<file path="src/rtl/bottle_fill_ctrl.sv">
// Per-bottle filling-station sequencer: conveyor -> fill -> seal -> eject.
// Debounces the raw presence sensor; all actuator and status outputs are flop outputs.
module bottle_fill_ctrl #(
    parameter int unsigned DEBOUNCE_CYCLES = 4,
    parameter int unsigned FILL_TIMEOUT    = 50,
    parameter int unsigned SEAL_CYCLES     = 6
) (
    input  logic       clk,
    input  logic       reset,
    input  logic       start,
    input  logic       stop,
    input  logic       fault_clr,
    input  logic       bottle_sensor,
    input  logic       level_full,
    output logic       motor_on,
    output logic       valve_open,
    output logic       sealer_on,
    output logic       count_enable,
    output logic       busy,
    output logic       fault,
    output logic [1:0] fault_code,
    output logic [2:0] state
);

    localparam int unsigned TIMER_W = 8;
    localparam int unsigned CODE_W  = 2;

    localparam logic [TIMER_W-1:0] TIMER_MAX  = '1;
    localparam logic [TIMER_W-1:0] DB_LAST    = TIMER_W'(DEBOUNCE_CYCLES - 1);
    localparam logic [TIMER_W-1:0] FILL_LAST  = TIMER_W'(FILL_TIMEOUT - 1);
    localparam logic [TIMER_W-1:0] SEAL_LAST  = TIMER_W'(SEAL_CYCLES - 1);

    localparam logic [CODE_W-1:0] CODE_NONE    = CODE_W'(0);
    localparam logic [CODE_W-1:0] CODE_TIMEOUT = CODE_W'(1);
    localparam logic [CODE_W-1:0] CODE_LOST    = CODE_W'(2);

    typedef enum logic [2:0] {
        IDLE  = 3'd0,
        MOVE  = 3'd1,
        FILL  = 3'd2,
        SEAL  = 3'd3,
        EJECT = 3'd4,
        FAULT = 3'd5
    } state_t;

    // Sensor synchronizer and stability filter
    logic               sync1;
    logic               sync2;
    logic               sens_db;
    logic [TIMER_W-1:0] db_cnt;
    logic               db_toggle;
    logic               db_rise;
    logic               db_fall;

    always_comb begin
        db_toggle = (sync2 != sens_db) && (db_cnt == DB_LAST);
        db_rise   = db_toggle && !sens_db;
        db_fall   = db_toggle && sens_db;
    end

    always_ff @(posedge clk or negedge reset) begin
        if (!reset) begin
            sync1   <= 1'b0;
            sync2   <= 1'b0;
            sens_db <= 1'b0;
            db_cnt  <= '0;
        end else begin
            sync1 <= bottle_sensor;
            sync2 <= sync1;
            if (sync2 == sens_db) begin
                db_cnt <= '0;
            end else if (db_toggle) begin
                sens_db <= ~sens_db;
                db_cnt  <= '0;
            end else begin
                db_cnt <= db_cnt + TIMER_W'(1);
            end
        end
    end

    // Sequencer state and registered outputs
    state_t              state_r;
    state_t              state_nx;
    logic [TIMER_W-1:0]  timer;
    logic [TIMER_W-1:0]  timer_nx;
    logic [TIMER_W-1:0]  timer_inc;
    logic                stop_req;
    logic                stop_req_nx;
    logic [CODE_W-1:0]   code_nx;
    logic                count_nx;
    logic                motor_nx;
    logic                valve_nx;
    logic                sealer_nx;
    logic                busy_nx;
    logic                fault_nx;
    logic                busy_now;

    always_ff @(posedge clk or negedge reset) begin
        if (!reset) begin
            state_r      <= IDLE;
            timer        <= '0;
            stop_req     <= 1'b0;
            fault_code   <= CODE_NONE;
            count_enable <= 1'b0;
            motor_on     <= 1'b0;
            valve_open   <= 1'b0;
            sealer_on    <= 1'b0;
            busy         <= 1'b0;
            fault        <= 1'b0;
        end else begin
            state_r      <= state_nx;
            timer        <= timer_nx;
            stop_req     <= stop_req_nx;
            fault_code   <= code_nx;
            count_enable <= count_nx;
            motor_on     <= motor_nx;
            valve_open   <= valve_nx;
            sealer_on    <= sealer_nx;
            busy         <= busy_nx;
            fault        <= fault_nx;
        end
    end

    always_comb begin
        state_nx    = state_r;
        timer_nx    = timer;
        stop_req_nx = stop_req;
        code_nx     = fault_code;
        count_nx    = 1'b0;
        busy_now    = (state_r != IDLE) && (state_r != FAULT);
        timer_inc   = (timer == TIMER_MAX) ? timer : timer + TIMER_W'(1);

        if (busy_now && stop) begin
            stop_req_nx = 1'b1;
        end

        case (state_r)
            IDLE: begin
                stop_req_nx = 1'b0;
                timer_nx    = '0;
                if (start && !stop) begin
                    state_nx = MOVE;
                end
            end
            MOVE: begin
                if (db_rise) begin
                    state_nx = FILL;
                    timer_nx = '0;
                end else if (stop_req && !sens_db) begin
                    state_nx = IDLE;
                end
            end
            FILL: begin
                // Losing the bottle outranks both level_full and the timeout
                if (db_fall) begin
                    state_nx = FAULT;
                    code_nx  = CODE_LOST;
                end else if (level_full) begin
                    state_nx = SEAL;
                    timer_nx = '0;
                end else if (timer == FILL_LAST) begin
                    state_nx = FAULT;
                    code_nx  = CODE_TIMEOUT;
                end else begin
                    timer_nx = timer_inc;
                end
            end
            SEAL: begin
                if (db_fall) begin
                    state_nx = FAULT;
                    code_nx  = CODE_LOST;
                end else if (timer == SEAL_LAST) begin
                    state_nx = EJECT;
                    timer_nx = '0;
                end else begin
                    timer_nx = timer_inc;
                end
            end
            EJECT: begin
                if (db_fall) begin
                    count_nx = 1'b1;
                    state_nx = stop_req ? IDLE : MOVE;
                end
            end
            FAULT: begin
                if (fault_clr) begin
                    state_nx = IDLE;
                    code_nx  = CODE_NONE;
                end
            end
            default: begin
                state_nx = IDLE;
                code_nx  = CODE_NONE;
            end
        endcase

        // Outputs are decoded from the next state so they land with the state flop
        motor_nx  = (state_nx == MOVE) || (state_nx == EJECT);
        valve_nx  = (state_nx == FILL);
        sealer_nx = (state_nx == SEAL);
        busy_nx   = (state_nx != IDLE) && (state_nx != FAULT);
        fault_nx  = (state_nx == FAULT);
    end

    assign state = state_r;

endmodule
</file>
<file path="config.mk">
export PLATFORM = asap7
export DESIGN_NAME = bottle_fill_ctrl
export DESIGN_NICKNAME = d
export VERILOG_FILES = /design/src/rtl/bottle_fill_ctrl.sv
export SDC_FILE = /design/constraint.sdc
export NUM_CORES = 1
export LEC_CHECK = 0
export ABC_AREA = 1
export BUFFER_PORTS_ARGS = -buffer_cell BUFx2_ASAP7_75t_R
export CAP_MARGIN = 20
export CORE_AREA = 1.5 1.5 8.8 9
export CORNER = BC
export DETAILED_ROUTE_END_ITERATION = 7
export DIE_AREA = 0 0 10.3 10.5
export PLACE_DENSITY = 0.78
export SLEW_MARGIN = 20
export SYNTH_ARGS = -nofsm -noshare
export SYNTH_HDL_FRONTEND = slang
export SYNTH_SLANG_ARGS = --single-unit
</file>
<file path="constraint.sdc">
# times in ps, capacitances in fF
create_clock -name clk -period 300 [get_ports clk]
set_clock_uncertainty 20 [all_clocks]
set_input_delay 60 -clock clk [delete_from_list [all_inputs] [get_ports clk]]
set_output_delay 60 -clock clk [all_outputs]
set_load 1 [all_outputs]
</file>
-- Yosys cells after proc, flatten, opt, wreduce, memory -nomap -nowiden
Index checks and enable logic that the tools add are counted.
- reduce and logical (&&, ||, !) cells: 20
- equal/unequal tests: 26
- bitwise gates (word level): 3
- $add $sub $neg: 2
- multiplexer cells: 32
- operator list (operator ; count):
    8-bit two-way mux ; 9
    8-bit case mux with 4 select lines ; 1
    3-bit two-way mux ; 10
    3-bit case mux with 6 select lines ; 1
    8-bit by 1-bit adder with 8-bit output, second input constant ; 2
    3-bit inequality test, second input constant ; 5
    3-bit by 2-bit == test with 1-bit output, second input constant ; 4
    3-bit == test, second input constant ; 4
    2-bit two-way mux ; 5
    2-bit inequality test, second input constant ; 5
    5-bit AND reduction ; 2
    8-bit by 2-bit == test with 1-bit output, second input constant ; 1
    8-bit by 3-bit == test with 1-bit output, second input constant ; 1
    8-bit by 6-bit == test with 1-bit output, second input constant ; 1
    8-bit == test, second input constant ; 1
    1-bit logical AND ; 8
    2-bit case mux with 4 select lines ; 1
    3-bit by 1-bit == test with 1-bit output, second input constant ; 2
    3-bit nonzero test ; 2
    1-bit two-way mux ; 5
    4-bit nonzero test ; 1
    3-bit logical NOT ; 1
    1-bit NOT ; 3
    3-bit OR reduction ; 1
    6 further kinds ; 7
- register bits: 31
- input bits: 7
- output and inout port bits: 11

-- Depth between registers and ports, before layout
Gate-level depths: netlist (run 1).
- depth after elaboration: 7
- mapped depth: 10
- gate-level depth less buffers: 10

-- Worst setup path after synthesis (run 1)
OpenSTA, ideal clock, no wires.
- kind: reg-to-reg
- start point: reg timer[0]
- end point: reg timer[3]
- path slack: 75.9 ps
- library setup time: 15.0 ps
- arrival time: 189.1 ps
- period minus slack after synthesis: 224.1 ps
- path buffers: 2
- cell stages (with the launch flop): 10
- cells stage by stage: DFFASRHQNx1 -> INVx3 -> NAND2x2 -> NOR2x2 -> NAND2x1 -> NOR2x1 -> OR4x1 -> BUFx6f -> BUFx12f -> OAI21x1
- word-level cells in the longest chain between the ends: 6
- elaborated cells between the ends (all ways): 13
- those cells by class: add/sub: 1; eq/ne: 4; mux: 7; reduce/logical: 1
- RTL lines (item ; RTL line ; text):
    start: declaration ; 84 ; logic [TIMER_W-1:0] timer;
    start signal: assignment ; 112 ; timer <= timer_nx;
    8-bit by 1-bit adder with 8-bit output / 8-bit == test (equally long branches) ; 131 ; timer_inc = (timer == TIMER_MAX) ? timer : timer + TIMER_W'(1);
    8-bit two-way mux ; 131 ;
    8-bit two-way mux ; 161 ; end else if (timer == FILL_LAST) begin
    8-bit two-way mux ; 158 ; end else if (level_full) begin
    8-bit two-way mux ; 155 ; if (db_fall) begin
    8-bit case mux with 4 select lines ; 137 ; case (state_r)
Parallel ways exist; a longest one is shown, timed or not. The select of a mux whose other input is x is not followed.
A chain may end at the register's enable or synchronous reset.

-- Worst setup path after layout (run 1)
- start point: reg state_r[2] (netlist: state[2])
- end point: reg timer[6]
- word-level cells in the longest chain between the ends: 3
- elaborated cells between the ends (all ways): 11
- those cells by class: eq/ne: 7; mux: 1; reduce/logical: 3
- RTL lines (item ; RTL line ; text):
    start: declaration ; 82 ; state_t state_r;
    start signal: assignment ; 111 ; state_r <= state_nx;
    3-bit by 2-bit == test with 1-bit output, or another cell as far along ; 137 ;
    3-bit inequality test (no line), or another cell as far along ; n/a ;
    5-bit AND reduction (no line) ; n/a ;
Parallel ways exist; a longest one is shown, timed or not.

==> results of run 1 <==
metrics by stage:
stage	power [uW]	instances	worst slack, ps	hold WS (ps)	utilization [%]
4_1_cts	635.5	335	59.43	10.35	64.84
5_1_grt	658.7	335	47.75	8.710	64.84
3_3_place_gp	523.9	326	63.48	11.09	63.18
3_5_place_dp	526.4	326	60.73	11.87	63.18
6_report	631.1	335	55.41	11.37	64.84
2_1_floorplan	496.8	259	75.88	10.83	-
power groups by stage:
stage | logic [uW] | clock network (uW) | registers [uW]
after floorplan | 299 | 0 | 198
after global placement | 323 | 0 | 201
after detailed placement | 325 | 0 | 202
after CTS | 325 | 112 | 198
after global routing | 342 | 117 | 200
final | 323 | 111 | 198
logic make-up (layout without fill, tap and decap cells):
kind of cell,Yosys count,in the layout
DFF,31,31
and+or+nand+nor,96,96
buffers and inverters,54,76
AOI/OAI and AO/OA,46,46
xor gates and xnor gates,1,1
other,1,31
state kept, by name, indices dropped and copies added (netlist names):
| name | cells |
|---|---|
| db_cnt | 8 |
| motor_on | 1 |
| sync2 | 1 |
| sync1 | 1 |
| timer | 8 |
| state | 3 |
| count_enable | 1 |
| stop_req | 1 |
| fault_code | 2 |
| sealer_on | 1 |
| fault | 1 |
| sens_db | 1 |
| valve_open | 1 |
| busy | 1 |
layer usage:
layer	global-route usage, %	routed length (um)
M7	0	0
M6	0	0
M5	2.002	15
M4	1.972	33
M3	11.44	229
M2	12.11	184
cell type report:
| type | count | area, um^2 |
|---|---|---|
| Timing Repair Buffer | 19 | 1.400 |
| Inverter | 49 | 2.362 |
| Tap cell | 54 | 1.575 |
| Sequential cell | 31 | 11.75 |
| Multi-Input combinational cell | 143 | 14.96 |
| Clock inverter | 1 | 0.08748 |
| Clock buffer | 7 | 0.7144 |
| Tie cell | 31 | 1.356 |
| Fill cell | 287 | 18.55 |
how the worst min path moves through the flow:
stage,startpoint,to,slack [ps]
5_1_grt,bottle_sensor,sync1$_DFF_PN0_,9
2_1_floorplan,sync1$_DFF_PN0_,sync2$_DFF_PN0_,11
3_5_place_dp,sync1$_DFF_PN0_,sync2$_DFF_PN0_,12
6_report,bottle_sensor,sync1$_DFF_PN0_,11
4_1_cts,bottle_sensor,sync1$_DFF_PN0_,10
3_3_place_gp,sync1$_DFF_PN0_,sync2$_DFF_PN0_,11
placed cells by master (no fill, tap or decap), types with 4 or more instances in the layout:
cell type,instances
AND2x2,9
AND3x1,8
AO21x1,11
AOI21x1,10
BUFx2,23
DFFASRHQNx1,31
INVx1,41
NAND2x1,31
NAND2x2,5
NAND3x1,4
NOR2x1,25
NOR2x2,4
OA21x2,6
OAI21x1,16
TIEHIx1,31
repair_timing:
action / CTS / global route
hold endpoints to repair: 1 / 0
hold buffers: 1 / 0
setup buffers: 0 / 0
==> impl_metrics.py, run 1 <==
metrics = {
    "status": {
        "status": "finished clean",
    },
    "die": {
        "die-height_um": 10.50,
        "die_w_um": 10.30,
        "initial_core_util_pct": 56.44,
        "core_um2": 52.75,
        "rows": 27,
        "ioPinCount": 18,
        "die_area_um2": 108.2,
    },
    "logic_synthesis": {
        "synth_comb_area_leader": "simple AND/OR/NAND/NOR gates",
        "synthTopCellsByArea": "DFFASRHQNx1 39%, NAND2x1 9.1%, NOR2x1 7.3%",
        "synth_top_area_share_pct": 39.47,
        "synthMostInstantiatedCell": "INVx1",
        "ys_ff_latch": 31,
        "async_reset_ff_share_pct": 100.0,
        "synth_compound_area_share_pct": 16.75,
        "synthAdderAreaFrac_pct": 0,
        "synthSimpleGateAreaFrac_pct": 32.96,
        "yosys.area.top_type": "DFFASRHQNx1",
        "syn_inst": 229,
        "synthDistinctLibCells": 30,
        "synth_common_cells": "41 x INVx1, 31 x DFFASRHQNx1, 31 x NAND2x1",
        "synth_warnings": 1,
        "synth_xor_area_share_pct": 0.5387,
        "syn-cell-area_um2": 29.77,
        "seq_area_frac_synth_pct": 39.47,
        "yosys_most_used_dff": "DFFASRHQNx1",
        "synth_area_per_cell_um2": 0.1300,
    },
    "cts": {
        "cts.sinks": 31,
        "cts_resized": 0,
        "cts_tree": "done",
        "cts.clk_slew.worst_paths_ps": 25,
        "htreeDepth": 2,
        "cts_buffers": 5,
        "cts-root-buf": "BUFx2",
        "cts_buffer_depth": 2,
        "clk_latency_ps": 38,
    },
    "worst_setup_path": {
        "path_buf_inv": 3,
        "r2r_cells": 8,
        "worst-path-stages": 8,
        "crit_end": "timer[6]$_DFFE_PN0P_",
        "cp_cell_sequence": "INVx3 > NOR2x1 > INVx1 > NOR2x2 > OR4x1 > BUFx3 > NAND2x1 > OAI21x1",
        "crit_path_start": "state[2]$_DFF_PN0_",
        "critPathKind": "reg2reg",
        "rr_endpoint": "timer[6]$_DFFE_PN0P_",
        "worstReg2RegStart": "state[2]$_DFF_PN0_",
        "endpoint_kind": "register",
        "slowest_stage": "DFFASRHQNx1",
        "critPathRequiredTime_ps": 312,
        "critPathTopFamily": "flip-flops",
        "cpPeakStageDelay_ps": 70,
        "worstPathMaxFanout": 16,
        "critPathLaunchType": "register",
        "rrSetupSlack_ps": 55,
        "cp_data_arrival_time_ps": 257,
    },
    "placement": {
        "gp_congestion": 0.5585,
        "placed_cell_area_um2": 33.33,
        "port_buffers": 17,
        "hpwl_um": 370.3,
    },
    "timing": {
        "relSlewSlack_pct": 67.01,
        "worst_slew_pin_slew_ps": 105.6,
        "setup_tns_ps": 0,
        "rsz0062_at_grt": "false",
        "period_needed_ps": 244.6,
        "hold_viol_final": 0,
        "min_period_over_period_pct": 81.53,
        "finalSetupViolations": 0,
        "fmax_mhz": 4088,
        "final_max_slew_viol_count": 0,
    },
    "power": {
        "sequentialPowerShare_pct": 31.3,
        "p_leak_uw": 0.01651,
        "power_density_nw_per_um2": 18450,
        "internal_power_uw": 333.4,
        "p_switching_uw": 297.6,
        "pwr-share-clk_pct": 17.5,
        "combinationalPowerShare_pct": 51.2,
        "p_sw_share_pct": 47.16,
        "vdd_drop_max_v": 0.003972,
    },
    "flow_run": {
        "maxCapViolations": 0,
    },
    "global_routing": {
        "grt_pass1_wl_um": 803,
        "grt_usage_pct": 5.657,
        "grt_pass1_vias": 1806,
        "grt_overflow_total": 0,
        "grt_max_degree": 32,
    },
    "worst_hold_path": {
        "worstHoldPathType": "in2reg",
        "hold_depth": 2,
    },
    "final_layout": {
        "layout-drive-gt1-share_pct": 22.78,
        "n_antenna_cell": 0,
        "finish.net_count": 287,
        "area_delta_synth_final_pct": 14.89,
        "final_area_um2": 34.20,
    },
    "detailed_routing": {
        "dr.pass1.iters": 2,
        "initialDrtViolationCount": 41,
        "drc_errors": 0,
        "vias": 1932,
        "postRouteWirelength_um": 463,
        "ant_nets": 0,
        "avgRoutedWirePerCell_um": 1.382,
        "avgViaCountPerCell": 5.767,
    },
}
Power figures use the tool's default switching activity.
==> run 2: changes to the inputs <==
Settings changed: ABC_AREA 1 to 0, CORE_AREA 1.5 1.5 8.8 9 to 1.5 1.5 8.4 8.6, DIE_AREA 0 0 10.3 10.5 to 0 0 9.9 10.1, PLACE_DENSITY 0.78 to 0.77.
Clock period 300 ps to 240 ps, I/O delays scaled along.
==> impl_metrics.py, run 2 <==
metrics = {
    "status": {
        "status": "complete, but fails checks",
        "failed_checks": "negative setup slack",
    },
    "global_routing": {
        "grt_overflow_total": 0,
        "grt_pass1_wl_um": 819,
        "grt_usage_pct": 6.242,
        "grt_pass1_vias": 1863,
        "grt_max_degree": 32,
    },
    "worst_setup_path": {
        "worstPathMaxFanout": 7,
        "cp_cell_sequence": "AND4x2 > AND5x2 > NOR3x1 > OR4x2 > BUFx3 > OR3x4 > AND3x2",
        "critPathLaunchType": "register",
        "cpPeakStageDelay_ps": 45,
        "worstReg2RegStart": "db_cnt[4]$_DFF_PN0_",
        "rrSetupSlack_ps": -2,
        "slowest_stage": "DFFASRHQNx1",
        "r2r_cells": 7,
        "cp_data_arrival_time_ps": 256,
        "endpoint_kind": "register",
        "rr_endpoint": "timer[5]$_DFFE_PN0P_",
        "critPathKind": "reg2reg",
        "critPathRequiredTime_ps": 254,
    },
    "final_layout": {
        "layout_commonest_cell": "BUFx3",
        "final_cell_mix": "38 x BUFx3, 31 x DFFASRHQNx1, 31 x TIEHIx1",
        "final_util_pct": 74.30,
        "layout-drive-gt1-share_pct": 40.66,
        "area_delta_synth_final_pct": 30.91,
        "n_antenna_cell": 0,
        "finish.net_count": 280,
        "final_area_um2": 34.39,
    },
    "logic_synthesis": {
        "syn-cell-area_um2": 26.27,
        "ys_ff_latch": 31,
        "synth_warnings": 1,
        "synth_area_per_cell_um2": 0.1420,
        "synthDistinctLibCells": 36,
        "async_reset_ff_share_pct": 100.0,
        "seq_area_frac_synth_pct": 44.73,
        "synth_common_cells": "31 x DFFASRHQNx1, 25 x INVx1, 12 x OR3x1",
        "syn_inst": 185,
        "synth_top_area_share_pct": 44.73,
        "yosys.area.top_type": "DFFASRHQNx1",
        "synthMostInstantiatedCell": "DFFASRHQNx1",
        "yosys_most_used_dff": "DFFASRHQNx1",
        "synthTopCellsByArea": "DFFASRHQNx1 45%, INVx1 4.2%, OR3x1 4.0%",
    },
    "timing": {
        "hold_viol_final": 0,
        "finalSetupViolations": 3,
        "worst_slew_pin_slew_ps": 105.0,
        "min_period_over_period_pct": 101.0,
        "final_max_slew_viol_count": 0,
        "rsz0062_at_grt": "true",
        "relSlewSlack_pct": 67.19,
        "setup_tns_ps": -2.880,
        "period_needed_ps": 242.4,
        "fin_ws_ps": -2.406,
        "fmax_mhz": 4125,
    },
    "cts": {
        "cts-root-buf": "BUFx2",
        "clk_latency_ps": 36,
        "cts.clk_slew.worst_paths_ps": 20,
        "cts.sinks": 31,
        "cts_buffers": 5,
        "cts_buffer_depth": 2,
        "htreeDepth": 2,
        "cts_tree": "done",
    },
    "detailed_routing": {
        "postRouteWirelength_um": 490,
        "drc_errors": 0,
        "avgRoutedWirePerCell_um": 1.517,
        "dr.pass1.iters": 4,
        "ant_nets": 0,
        "avgViaCountPerCell": 6.130,
        "initialDrtViolationCount": 42,
        "vias": 1980,
    },
    "die": {
        "ioPinCount": 18,
        "core_um2": 46.29,
        "die-height_um": 10.10,
        "initial_core_util_pct": 56.76,
        "rows": 25,
        "die_w_um": 9.900,
        "die_area_um2": 99.99,
    },
    "worst_hold_path": {
        "worstHoldPathType": "in2async",
    },
    "flow_run": {
        "maxCapViolations": 0,
    },
    "power": {
        "vdd_drop_max_v": 0.005573,
        "sequentialPowerShare_pct": 29.5,
        "p_switching_uw": 295.4,
        "p_sw_share_pct": 37.24,
        "power_density_nw_per_um2": 23060,
        "p_leak_uw": 0.01960,
        "internal_power_uw": 497.8,
        "combinationalPowerShare_pct": 53.1,
        "pwr-share-clk_pct": 17.5,
    },
    "placement": {
        "port_buffers": 17,
        "hpwl_um": 363.6,
        "gp_congestion": 0.5450,
        "placed_cell_area_um2": 32.62,
    },
}
==> run 2: power groups by stage <==
stage | combinational, uW | clock, uW | sequential (uW)
6_report | 421 | 138 | 234
5_1_grt | 438 | 146 | 237
4_1_cts | 415 | 139 | 234
3_5_place_dp | 389 | 0 | 238
3_3_place_gp | 385 | 0 | 238
2_1_floorplan | 285 | 0 | 236
==> run 2: critical path: cells and delay by family (launching register included) <==
kind / cells / cell delay [ps]
DFF: 1 / 45
and+or+nand+nor: 6 / 154
buffers and inverters: 1 / 19
==> run 2: stage by stage <==
step | cells | power (uW) | worst slack [ps] | hold slack [ps]
floorplan | 215 | 521.4 | -2.915 | 10.83
global placement | 308 | 622.8 | -2.448 | 11.51
detailed placement | 308 | 627.7 | -4.328 | 12.41
CTS | 322 | 787.5 | -2.313 | 6.038
global route | 323 | 821.2 | -7.484 | 4.731
finish | 323 | 793.2 | -2.406 | 3.474
==> run 2: layer usage <==
| metal | share of wire [%] | GRT usage, % | wire length (um) |
|---|---|---|---|
| M2 | 37 | 13.68 | 180 |
| M3 | 50 | 13.20 | 245 |
| M4 | 11 | 1.974 | 54 |
| M6 | 0 | 0 | 0 |
| M7 | 0 | 0 | 0 |
| M5 | 1.8 | 1.319 | 9 |
==> run 2: logic make-up after synthesis <==
group / Yosys count / share of synthesized area [%]
compound gates: 33 / 15.04
other cells: 1 / 0.1665
flops: 31 / 44.73
simple gates: 83 / 31.19
buf+inv: 34 / 7.048
xor+xnor: 3 / 1.831
==> run 2: cell type report <==
type,count,area (um^2)
Tie cell,31,1.356
Tap cell,50,1.458
Inverter,26,1.152
Timing Repair Buffer,59,5.001
Fill cell,232,11.90
Sequential cell,31,11.75
Multi-Input combinational cell,119,12.90
Clock buffer,7,0.7727
==> run 2: timing repair <==
item                       in CTS  in global routing
hold buffers                    2                  0
gates resized for setup         2                  2
setup endpoints to repair       5                  7
hold endpoints to repair        1                  0
pin swaps                       7                  7
setup buffers                   5                  1
==> run 2: worst max path at each step <==
stage	from	endpoint	slack, ps
after floorplan	db_cnt[3]$_DFF_PN0_	timer[2]$_DFFE_PN0P_	-3
after global placement	db_cnt[3]$_DFF_PN0_	timer[3]$_DFFE_PN0P_	-2
after detailed placement	db_cnt[3]$_DFF_PN0_	timer[3]$_DFFE_PN0P_	-4
after CTS	db_cnt[6]$_DFF_PN0_	timer[5]$_DFFE_PN0P_	-2
after global routing	db_cnt[3]$_DFF_PN0_	timer[5]$_DFFE_PN0P_	-7
final	db_cnt[4]$_DFF_PN0_	timer[5]$_DFFE_PN0P_	-2
==> run 3: changes to the inputs <==
Settings changed: CELL_PAD_IN_SITES_DETAIL_PLACEMENT from default to 0, CELL_PAD_IN_SITES_GLOBAL_PLACEMENT from default to 1, CORE_AREA 1.5 1.5 8.4 8.6 to 1.5 1.5 9 9.2, DIE_AREA 0 0 9.9 10.1 to 0 0 10.5 10.7, PLACE_DENSITY 0.77 to default, PLACE_DENSITY_LB_ADDON from default to 0.1.
==> impl_metrics.py, run 3 (synthesis results as in run 2) <==
metrics = {
    "status": {
        "status": "complete, but fails checks",
        "failed_checks": "negative setup slack",
    },
    "final_layout": {
        "fillerInstances": 320,
        "final_cell_mix": "34 x BUFx3, 31 x DFFASRHQNx1, 31 x TIEHIx1",
        "finish.net_count": 277,
        "final_cells": 326,
        "layout-drive-gt1-share_pct": 39.63,
        "layout_commonest_cell": "BUFx3",
        "n_antenna_cell": 0,
        "final_area_um2": 34.20,
        "seqCellArea_um2": 11.75,
        "multi_input_area_um2": 12.74,
        "area_delta_synth_final_pct": 30.19,
    },
    "worst_setup_path": {
        "critPathLaunchType": "register",
        "worstReg2RegStart": "db_cnt[3]$_DFF_PN0_",
        "r2r_cells": 7,
        "rr_endpoint": "timer[4]$_DFFE_PN0P_",
        "endpoint_kind": "register",
        "cp_data_arrival_time_ps": 246,
        "critPathKind": "reg2reg",
        "critPathRequiredTime_ps": 244,
        "rrSetupSlack_ps": -2,
        "worstPathMaxFanout": 8,
    },
    "global_routing": {
        "grt_max_degree": 32,
        "grt_overflow_total": 0,
        "grt_pass1_vias": 1907,
        "grt_usage_pct": 5.736,
        "grt_pass1_wl_um": 845,
    },
    "timing": {
        "whs_ps": 2.154,
        "period_needed_ps": 242.4,
        "min_period_over_period_pct": 101.0,
        "setup_tns_ps": -5.215,
        "fmax_mhz": 4126,
        "worst_slew_pin_slew_ps": 108.5,
        "rsz0062_at_grt": "true",
        "fin_ws_ps": -2.369,
        "relSlewSlack_pct": 66.10,
        "hold_viol_final": 0,
        "finalSetupViolations": 3,
        "final_max_slew_viol_count": 0,
    },
    "detailed_routing": {
        "postRouteWirelength_um": 480,
        "initialDrtViolationCount": 38,
        "avgViaCountPerCell": 5.982,
        "vias": 1950,
        "avgRoutedWirePerCell_um": 1.472,
        "ant_nets": 0,
        "drc_errors": 0,
        "dr.pass1.iters": 4,
    },
    "die": {
        "ioPinCount": 18,
        "die_area_um2": 112.4,
        "die-height_um": 10.70,
        "initial_core_util_pct": 46.64,
        "die_w_um": 10.50,
        "rows": 28,
        "core_um2": 56.34,
    },
    "placement": {
        "port_buffers": 17,
        "placed_cell_area_um2": 32.38,
        "hpwl_um": 368.9,
        "dp.cells": 308,
        "gp_congestion": 0.5723,
    },
    "cts": {
        "clk_latency_ps": 37,
        "cts.sinks": 31,
        "cts_tree": "done",
        "cts-root-buf": "BUFx2",
        "cts_buffer_depth": 2,
        "htreeDepth": 2,
        "cts.clk_slew.worst_paths_ps": 21,
        "cts_buffers": 5,
    },
    "power": {
        "power_density_nw_per_um2": 22590,
        "vdd_drop_max_v": 0.004441,
        "p_leak_uw": 0.01918,
    },
    "worst_hold_path": {
        "worstHoldPathType": "in2async",
    },
    "flow_run": {
        "maxCapViolations": 0,
    },
}
-- run 3: cell count changes in the layout (fill, tap and decap cells not counted) --
| cell | change |
|---|---|
| BUFx6f | +1 |
| OR2x2 | +1 |
| BUFx3 | -4 |
| OR2x6 | -1 |
| AND3x4 | +1 |
| AND5x2 | -1 |
| AND5x1 | +1 |
| AND3x2 | -1 |
-- run 3: area by class of cell --
class                           instances  area share (%)
Inverter                               26           3.367
Tap cell                               56           4.774
Sequential cell                        31           34.36
Tie cell                               31           3.964
Multi-Input combinational cell        119           37.25
Timing Repair Buffer                   56           14.02
Clock buffer                            7           2.259
-- run 3: layer usage --
layer / vias to the layer above / wire length [um] / global-route usage [%]
M7: - / 0 / 0
M6: 0 / 0 / 0
M5: 2 / 11 / 1.930
M4: 14 / 37 / 1.614
M3: 107 / 240 / 11.69
M2: 1056 / 190 / 12.62
M1: 771 / - / -
-- run 3: power by group --
| part | leakage [uW] | switching, uW | internal (uW) | total [uW] |
|---|---|---|---|---|
| clock | 0.000598 | 64.1 | 74.6 | 139 |
| combinational | 0.0153 | 200 | 210 | 410 |
| sequential | 0.00328 | 24.6 | 200 | 224 |
-- run 3: through the flow --
stage	total power (uW)	setup WS (ps)	utilization (%)
after floorplan	521.4	-2.915	-
after global placement	612.7	0.6692	57.48
after detailed placement	616.2	-2.325	57.48
after CTS	765.8	-2.411	59.73
after global routing	801.8	-8.694	60.71
final	772.5	-2.369	60.71
-- run 3: repair_timing --
action | CTS | global route
endpoints found under the setup margin | 6 | 10
pin swaps | 4 | 8
hold endpoints to repair | 1 | 0
hold buffers | 2 | 0
resized for setup | 0 | 2
setup buffers | 4 | 5
-- run 3: worst max path at each step --
stage                        start                   end  cells past startpoint
2_1_floorplan  db_cnt[3]$_DFF_PN0_  timer[2]$_DFFE_PN0P_                      7
3_3_place_gp   db_cnt[3]$_DFF_PN0_  timer[3]$_DFFE_PN0P_                      7
3_5_place_dp   db_cnt[3]$_DFF_PN0_  timer[3]$_DFFE_PN0P_                      7
4_1_cts        db_cnt[2]$_DFF_PN0_  timer[2]$_DFFE_PN0P_                      7
5_1_grt        db_cnt[3]$_DFF_PN0_  timer[2]$_DFFE_PN0P_                      7
6_report       db_cnt[3]$_DFF_PN0_  timer[4]$_DFFE_PN0P_                      7
-- run 3: critical path, cell delays in order (launching register included) --
cell and delay [ps]:
DFFASRHQNx1 45, AND4x2 33, AND5x2 27, NOR3x1 9, OR4x2 42, BUFx6f 20
OAI21x1 9, AND3x2 21
